$ cat config.mk
export PLATFORM = ihp-sg13g2
export DESIGN_NAME = serial_op_engine
export DESIGN_NICKNAME = d
export VERILOG_FILES = /design/src/rtl/serial_op_pkg.sv /design/src/rtl/op_alu.sv /design/src/rtl/serial_op_engine.sv
export SDC_FILE = /design/constraint.sdc
export NUM_CORES = 2
export LEC_CHECK = 0
export BUFFER_PORTS_ARGS = -buffer_cell sg13g2_buf_2
export CAP_MARGIN = 20
export CORE_ASPECT_RATIO = 0.75
export CORE_MARGIN = 17
export CORE_UTILIZATION = 30
export CTS_BUF_LIST = sg13g2_buf_4
export DETAILED_ROUTE_END_ITERATION = 8
export PLACE_DENSITY = 0.51
export SYNTH_ARGS = -nofsm -noshare
export SYNTH_HDL_FRONTEND = slang
export SYNTH_SLANG_ARGS = --single-unit
$ cat constraint.sdc
create_clock -name clk -period 3.99 [get_ports clk]
set_input_delay 0.399 -clock clk [delete_from_list [all_inputs] [get_ports clk]]
set_output_delay 0.399 -clock clk [all_outputs]
set_load 0.01 [all_outputs]
$ cat src/rtl/serial_op_pkg.sv
// Shared types and helpers for the serial operand engine: FSM states, command
// encodings, ALU op indices and the 2x4 grid walk.
package serial_op_pkg;

   typedef enum logic [1:0] {
      IDLE  = 2'd0,
      LOAD  = 2'd1,
      EXEC  = 2'd2,
      DRAIN = 2'd3
   } state_t;

   typedef enum logic [1:0] {
      LEFT   = 2'd0,
      STAY   = 2'd1,
      TOGGLE = 2'd2,
      RIGHT  = 2'd3
   } cmd_t;

   localparam logic [2:0] OP_AND_OR      = 3'd0;
   localparam logic [2:0] OP_XOR_ADD     = 3'd1;
   localparam logic [2:0] OP_ABSDIFF_XOR = 3'd2;
   localparam logic [2:0] OP_MIN_LOW     = 3'd3;
   localparam logic [2:0] OP_MAX_ADD     = 3'd4;
   localparam logic [2:0] OP_SAT_AND     = 3'd5;
   localparam logic [2:0] OP_AVG_OR      = 3'd6;
   localparam logic [2:0] OP_ROT_XOR     = 3'd7;

   // Bit 2 selects the row; left/right saturate at the row ends instead of wrapping.
   function automatic logic [2:0] next_op(input logic [2:0] cur, input cmd_t cmd);
      logic [2:0] nxt;
      nxt = cur;
      case (cmd)
         LEFT:    if (cur[1:0] != 2'd0) nxt = cur - 3'd1;
         TOGGLE:  nxt = cur ^ 3'b100;
         RIGHT:   if (cur[1:0] != 2'd3) nxt = cur + 3'd1;
         default: nxt = cur;
      endcase
      return nxt;
   endfunction

endpackage

$ cat src/rtl/op_alu.sv
// Eight-way combinational ALU folding operands a/b into accumulator value c.
module op_alu
   import serial_op_pkg::*;
#(
   parameter int N = 64
) (
   input  logic [N-1:0] a,
   input  logic [N-1:0] b,
   input  logic [N-1:0] c,
   input  logic [2:0]   sel,
   output logic [N-1:0] res
);

   logic [N:0]   sum;
   logic [N-1:0] mx;
   logic [N-1:0] mn;
   logic [N-1:0] sat_sum;

   always_comb begin
      sum     = {1'b0, a} + {1'b0, b};
      mx      = (a > b) ? a : b;
      mn      = (a > b) ? b : a;
      sat_sum = sum[N] ? {N{1'b1}} : sum[N-1:0];
      res     = '0;
      case (sel)
         OP_AND_OR:      res = (a & b) | c;
         OP_XOR_ADD:     res = (a ^ b) + c;
         OP_ABSDIFF_XOR: res = (mx - mn) ^ c;
         OP_MIN_LOW:     res = {c[N-1:N/2], mn[N/2-1:0]};
         OP_MAX_ADD:     res = mx + (c << 1);
         OP_SAT_AND:     res = sat_sum & c;
         // Overflow-free floor average of a and b.
         OP_AVG_OR:      res = ((a & b) + ((a ^ b) >> 1)) | c;
         OP_ROT_XOR:     res = {a[N-2:0], a[N-1]} ^ b ^ c;
         default:        res = '0;
      endcase
   end

endmodule

$ cat src/rtl/serial_op_engine.sv
// Chunked operand loader, command-driven ALU grid walker and chunked result
// drain. Handshakes complete on valid & ready at posedge clk; ready is gated by abort.
module serial_op_engine
   import serial_op_pkg::*;
#(
   parameter int N        = 64,
   parameter int W        = 4,
   parameter int ACC_KEEP = 0,
   parameter int STEP_W   = 8
) (
   input  logic              clk,
   input  logic              rst,
   input  logic              start,
   input  logic              abort,
   input  logic              in_valid,
   output logic              in_ready,
   input  logic [W-1:0]      a_in,
   input  logic [W-1:0]      b_in,
   input  logic              cmd_valid,
   output logic              cmd_ready,
   input  logic [1:0]        cmd_op,
   input  logic              cmd_last,
   output logic              out_valid,
   input  logic              out_ready,
   output logic [W-1:0]      out_data,
   output logic              out_last,
   output logic [2:0]        cur_op,
   output logic [STEP_W-1:0] step_count,
   output logic              busy
);

   localparam int NCH = N / W;
   localparam int CW  = (NCH > 1) ? $clog2(NCH) : 1;
   localparam logic [CW-1:0] LAST_CHUNK = CW'(NCH - 1);

   if ((N % W) != 0 || (N / W) < 2) begin : g_bad_params
      $error("serial_op_engine: N must be a multiple of W with N/W >= 2");
   end

   state_t        state;
   logic [N-1:0]  a_reg;
   logic [N-1:0]  b_reg;
   logic [N-1:0]  acc;
   logic [CW-1:0] chunk_cnt;
   logic [2:0]    nxt;
   logic [N-1:0]  alu_res;

   assign in_ready  = (state == LOAD) && !abort;
   assign cmd_ready = (state == EXEC) && !abort;
   assign busy      = (state != IDLE);
   assign out_data  = out_valid ? acc[int'(chunk_cnt)*W +: W] : '0;
   assign out_last  = out_valid && (chunk_cnt == LAST_CHUNK);
   assign nxt       = next_op(cur_op, cmd_t'(cmd_op));

   op_alu #(.N(N)) u_alu (
      .a   (a_reg),
      .b   (b_reg),
      .c   (acc),
      .sel (nxt),
      .res (alu_res)
   );

   always_ff @(posedge clk) begin
      if (rst) begin
         state      <= IDLE;
         a_reg      <= '0;
         b_reg      <= '0;
         acc        <= '0;
         chunk_cnt  <= '0;
         cur_op     <= '0;
         step_count <= '0;
         out_valid  <= 1'b0;
      end else begin
         case (state)
            IDLE: begin
               if (start) begin
                  state      <= LOAD;
                  a_reg      <= '0;
                  b_reg      <= '0;
                  chunk_cnt  <= '0;
                  cur_op     <= '0;
                  step_count <= '0;
                  if (ACC_KEEP == 0) acc <= '0;
               end
            end
            LOAD: begin
               if (abort) begin
                  state     <= IDLE;
                  chunk_cnt <= '0;
               end else if (in_valid) begin
                  a_reg[int'(chunk_cnt)*W +: W] <= a_in;
                  b_reg[int'(chunk_cnt)*W +: W] <= b_in;
                  if (chunk_cnt == LAST_CHUNK) begin
                     state     <= EXEC;
                     chunk_cnt <= '0;
                  end else begin
                     chunk_cnt <= chunk_cnt + 1'b1;
                  end
               end
            end
            EXEC: begin
               if (abort) begin
                  state <= IDLE;
               end else if (cmd_valid) begin
                  cur_op <= nxt;
                  acc    <= alu_res;
                  if (step_count != {STEP_W{1'b1}}) step_count <= step_count + 1'b1;
                  if (cmd_last) begin
                     state     <= DRAIN;
                     chunk_cnt <= '0;
                     out_valid <= 1'b1;
                  end
               end
            end
            DRAIN: begin
               if (abort) begin
                  state     <= IDLE;
                  chunk_cnt <= '0;
                  out_valid <= 1'b0;
               end else if (out_ready) begin
                  if (chunk_cnt == LAST_CHUNK) begin
                     state     <= IDLE;
                     chunk_cnt <= '0;
                     out_valid <= 1'b0;
                  end else begin
                     chunk_cnt <= chunk_cnt + 1'b1;
                  end
               end
            end
            default: state <= IDLE;
         endcase
      end
   end

endmodule

* After elaboration in Yosys (flattened, before gate mapping)
Cells that the tools add are included.
** Word-level totals
- Word-level logic and storage cells :: 138
- Bits in registers :: 210
- Output and inout port bits :: 20
- Input port bits :: 18
** Operators by class
- Shifts and indexed selects :: 4
- Bitwise operators :: 9
- Equality and inequality tests :: 29
- Mux-type cells :: 57
- Reduce and logical (&&, ||, !) cells :: 19
- $lt $le $gt $ge :: 1
- $add $sub $neg :: 10
** Operator list (count)
- 64-bit two-way mux :: 10
- 64-bit case mux with 8 select lines :: 1
- 64-bit case mux with 2 select lines :: 3
- 64-bit XOR :: 4
- 64-bit adder :: 2
- 64-bit bitwise AND :: 2
- 64-bit bitwise mux :: 2
- 64-bit bitwise OR :: 2
- 4-bit by 33-bit indexed part select with 64-bit output :: 2
- 64-bit by 64-bit adder with 65-bit output :: 1
- 64-bit by 63-bit adder with 64-bit output :: 1
- 64-bit greater-than comparator :: 1
- 4-bit by 33-bit variable shift with 64-bit output (first input constant) :: 1
- 64-bit by 7-bit indexed part select with 4-bit output :: 1
- 64-bit subtractor :: 1
- 4-bit two-way mux :: 10
- 6-bit negation with 33-bit output :: 1
- 8-bit two-way mux :: 4
- 2-bit two-way mux :: 10
- 2-bit != test (second input constant) :: 8
- 4-bit case mux with 4 select lines :: 1
- 8-bit case mux with 2 select lines :: 1
- 3-bit two-way mux :: 5
- 3-bit != test (second input constant) :: 5
- 28 further kinds :: 50

* Logic depth before layout (Yosys ltp)
- Word-level depth :: 8
- Mapped depth :: 40
- Gate-level depth less buffers :: 27

* Hierarchy
From an unflattened synthesis, not the netlist that was laid out.
** Unflattened totals
- Cells, all modules :: 5877
- Area, all modules :: 64871.0 um2
** Modules (own cells, without submodules)
- op_alu :: sequential area each 0.0 um2, area an instance 47755.1 um2, times used 1, cells each 4954
- serial_op_engine :: sequential area each 10287.6 um2, area an instance 17116.0 um2, times used 1, cells each 923

* Worst setup path before layout
No wires, ideal clock.
- Path type :: reg2reg
- Start point :: reg b_reg[43]
- End point :: reg acc[59]
- Cell stages (with the launch flop) :: 36
- Arrival time :: 4.005 ns
- Period minus slack after synthesis :: 4.132 ns
- Data required time :: 3.864 ns
- Path buffers :: 8
- Setup slack :: -0.142 ns
- Setup time :: 0.126 ns
- Cell sequence :: dfrbpq_1 > buf_4 > xor2_1 > buf_4 > or4_1 > buf_4 > or4_1 > nor4_1 > or4_1 > a221oi_1 > o21ai_1 > buf_8 > buf_16 > buf_8 > mux2_1 > a221oi_1 > a221oi_1 > o21ai_1 > a21oi_1 > o21ai_1 > nand4_1 > a221oi_1 > buf_2 > nor3_1 > a21o_1 > a221oi_1 > o21ai_1 > buf_2 > a21o_1 > a21oi_1 > xor2_1 > a221oi_1 > nor2b_1 > o21ai_1 > a21oi_1 > o21ai_1
** On the way
- Cells in the longest elaborated chain, start to end :: 8
** RTL lines
- start, declared :: line serial_op_engine.sv:42 : logic [N-1:0] b_reg;
- start signal, assigned by index :: line serial_op_engine.sv:92 : b_reg[int'(chunk_cnt)*W +: W] <= b_in;
- 64-bit greater-than comparator :: line op_alu.sv:21, op_alu.sv:22
- 64-bit two-way mux (on tied branches) :: line op_alu.sv:21, op_alu.sv:22
- 64-bit subtractor :: line op_alu.sv:28 : OP_ABSDIFF_XOR: res = (mx - mn) ^ c;
- 64-bit XOR :: line op_alu.sv:28
- 64-bit case mux with 8 select lines (*) :: line op_alu.sv:25 : case (sel)
- 64-bit two-way mux (*) :: line serial_op_engine.sv:104 : end else if (cmd_valid) begin
- 64-bit two-way mux (*) :: line serial_op_engine.sv:102 : if (abort) begin
- 64-bit case mux with 2 select lines (*) :: line serial_op_engine.sv:74 : case (state)
- end signal, assigned :: line serial_op_engine.sv:106 : acc <= alu_res;
- end, declared :: line serial_op_engine.sv:43 : logic [N-1:0] acc;
Every way passes the cells marked *; elsewhere a longest branch is shown, timed or not. The select of a mux whose other input is x is not followed.
A chain may end at the register's enable or synchronous reset.

* Worst setup path after layout
- Start point :: reg b_reg[0]
- End point :: reg acc[42]
Same word-level chain as after synthesis.

==> flow_summary.json <==
{
  "status": "complete, but fails checks",
  "violations": "setup timing",
  "yosysTopAreaCell": "dfrbpq_1",
  "wl_per_cell_um": 33.3,
  "tap_cells": 0,
  "drtAntennaViolNets": 0,
  "critPathSlowestCell": "a221oi_1",
  "dr.first_iter.drc_count": 3101,
  "drc_errors": 0,
  "hp-class": "in -> reg",
  "grt_use_metal2": 0.226,
  "cp-start-kind": "flip-flop",
  "ys_seq_area_frac": 0.164,
  "grt_pass1_wl_um": 321000,
  "post-dp-hpwl_um": 186000,
  "clkTransAtPathRegs_ns": 0.06,
  "grt_pass1_vias": 42200,
  "use_metal4": 0.00361,
  "synth_most_common_cell": "o21ai_1",
  "fin_nets": 6756,
  "area_growth_syn_to_layout_pct": 15.5,
  "synth.avg_cell_area_um2": 11.2,
  "worst_path_most_repeated_cell": "o21ai_1",
  "via_per_inst": 6.41,
  "die_h_um": 430,
  "fin_util": 0.349,
  "io_buffers": 37,
  "track_usage": 0.116,
  "pre_cts_slack_ns": -1.57,
  "report.final.slew_viol_count": 0,
  "power.density_nw_per_um2": 77.2,
  "wirelength_um": 226000,
  "gr-total-overflow": 0,
  "crit_path_max_fanout": 8,
  "fin_cells": 6772,
  "period_needed_ns": 5.15,
  "final_area_um2": 72400,
  "netlist_area_um2": 62700,
  "cp-end-kind": "flip-flop",
  "ir_worst_vdd_v": 0.00498,
  "placed_area_um2": 69500,
  "vias": 43400,
  "finClkSkew_ns": 0.0543,
  "syn-instance-count": 5581,
  "numCtsBuffers": 54,
  "yosysUniqueCellTypes": 39,
  "max-cap-violations": 0,
  "clockBufferDepth": 3,
  "synth_flop_cell": "dfrbpq_1",
  "timing.final.crit_share": 1.29,
  "path_class": "reg -> reg",
  "grt_max_degree": 9,
  "worst_slew_pin_slew_ns": 0.978,
  "dp_cells": 6581,
  "cts_sinks": 210,
  "rsz0062_at_grt": "true",
  "fp-row-count": 104,
  "drive_gt1_frac": 0.0722,
  "crit_required_ns": 4.38,
  "tritoncts": "done",
  "grt_util_metal3": 0.231,
  "synth-seq-cells": 210,
  "final-setup-viol-count": 64,
  "design.core.area_um2": 207000,
  "drv_fanout": 0,
  "globalplace.congestion": 0.558,
  "yosysTopAreaCellShare": 0.164,
  "io_pins": 38,
  "first_pass_iters": 7,
  "timing.fmax_mhz": 194,
  "synth-warning-count": 1,
  "final_hold_viol_count": 0,
  "start_util": 0.302,
  "ys_top_cells_by_area": "dfrbpq_1 (16%), o21ai_1 (9.4%), xnor2_1 (7.5%)",
  "die-area_um2": 242000,
  "htreeDepth": 3,
  "power.leakage_nw": 8620,
  "fin_ws_ns": -1.16,
  "clockRootBuffer": "buf_4",
  "yosys-top-cells-count": "o21ai_1 (653), nor2_1 (644), buf_1 (555), nand2_1 (536), a21oi_1 (447)",
  "die_w_um": 562,
  "arrival_ns": 5.54,
  "antenna_found_initial": 3,
  "crit_path_max_incr_delay_ns": 0.46,
  "relSlewSlack": 0.610,
  "grt-busiest-layer": "Metal3",
  "clock_latency_ns": 0.54,
  "antenna_cells": 0
}
-- routing by layer --
metal	up-vias	wire length (um)
Metal5	-	2880
Metal4	131	11700
Metal3	1741	121000
Metal2	20200	90200
Metal1	21300	-
-- critical path: cells and delay by family, from the launching register on --
family	cells	cell delay (ns)
compound gates	18	2.55
buf+inv	9	1.02
mux	1	0.18
simple gates	6	0.76
xor+xnor	2	0.28
flops	1	0.19
-- timing repair --
item,in CTS,in global routing
hold buffers,0,0
setup endpoints to repair,64,64
pin swaps,149,136
cloned,0,0
gates resized for setup,124,94
setup buffers,96,34
-- cell families after synthesis --
group / Yosys count / share of synthesized area
flip-flops: 210 / 0.164
other: 1 / 0.000116
XOR/XNOR: 483 / 0.112
AO/OA/AOI/OAI: 1633 / 0.265
multiplexers: 126 / 0.0430
buffers and inverters: 984 / 0.129
AND/OR/NAND/NOR: 2144 / 0.287
-- worst paths after layout --
check                   to  cells past startpoint  slack, ns           from
max                acc[42]                     36      -1.16       b_reg[0]
min              a_reg[48]                      3       0.14        a_in[0]
max reg2reg        acc[42]                     36      -1.16       b_reg[0]
min reg2reg  step_count[7]                      2       0.33  step_count[7]
-- per-stage QoR --
stage / TNS, ns / hold slack [ns] / power (mW)
floorplan: -0.132 / 0.315 / 3.73
global placement: -50.84 / 0.317 / 4.12
detailed placement: -61.57 / 0.313 / 4.13
CTS: -37.53 / 0.0886 / 5.51
global route: -59.19 / 0.0459 / 5.79
finish: -42.50 / 0.138 / 5.59
-- cells in the final DEF, fill, tap and decap left out, types with 98 or more instances in the layout --
| master | instances |
|---|---|
| a21oi_1 | 407 |
| mux2_1 | 98 |
| and2_1 | 107 |
| buf_2 | 191 |
| a221oi_1 | 174 |
| xor2_1 | 159 |
| buf_1 | 1411 |
| nand2b_1 | 150 |
| tiehi | 210 |
| a22oi_1 | 246 |
| dfrbpq_1 | 206 |
| nand3_1 | 146 |
| nor2b_1 | 127 |
| nor2_1 | 635 |
| o21ai_1 | 653 |
| nor3_1 | 129 |
| nand2_1 | 528 |
| inv_1 | 199 |
| buf_4 | 101 |
| xnor2_1 | 324 |
-- area by class of cell --
type / count / area (um^2)
fillers: 14300 / 135000
multi-input cells: 4386 / 44900
repair buffers: 1686 / 13700
flip-flops and latches: 210 / 10300
tie cells: 210 / 1520
inverters: 190 / 1040
clock buffers: 57 / 827
clock inverters: 33 / 236
-- report_power, final --
part	switching, mW	internal (mW)
combinational	0.825	0.572
sequential	0.00200	2.84
clock	0.783	0.565
Note: power is estimated with default switching activity, not from simulation.
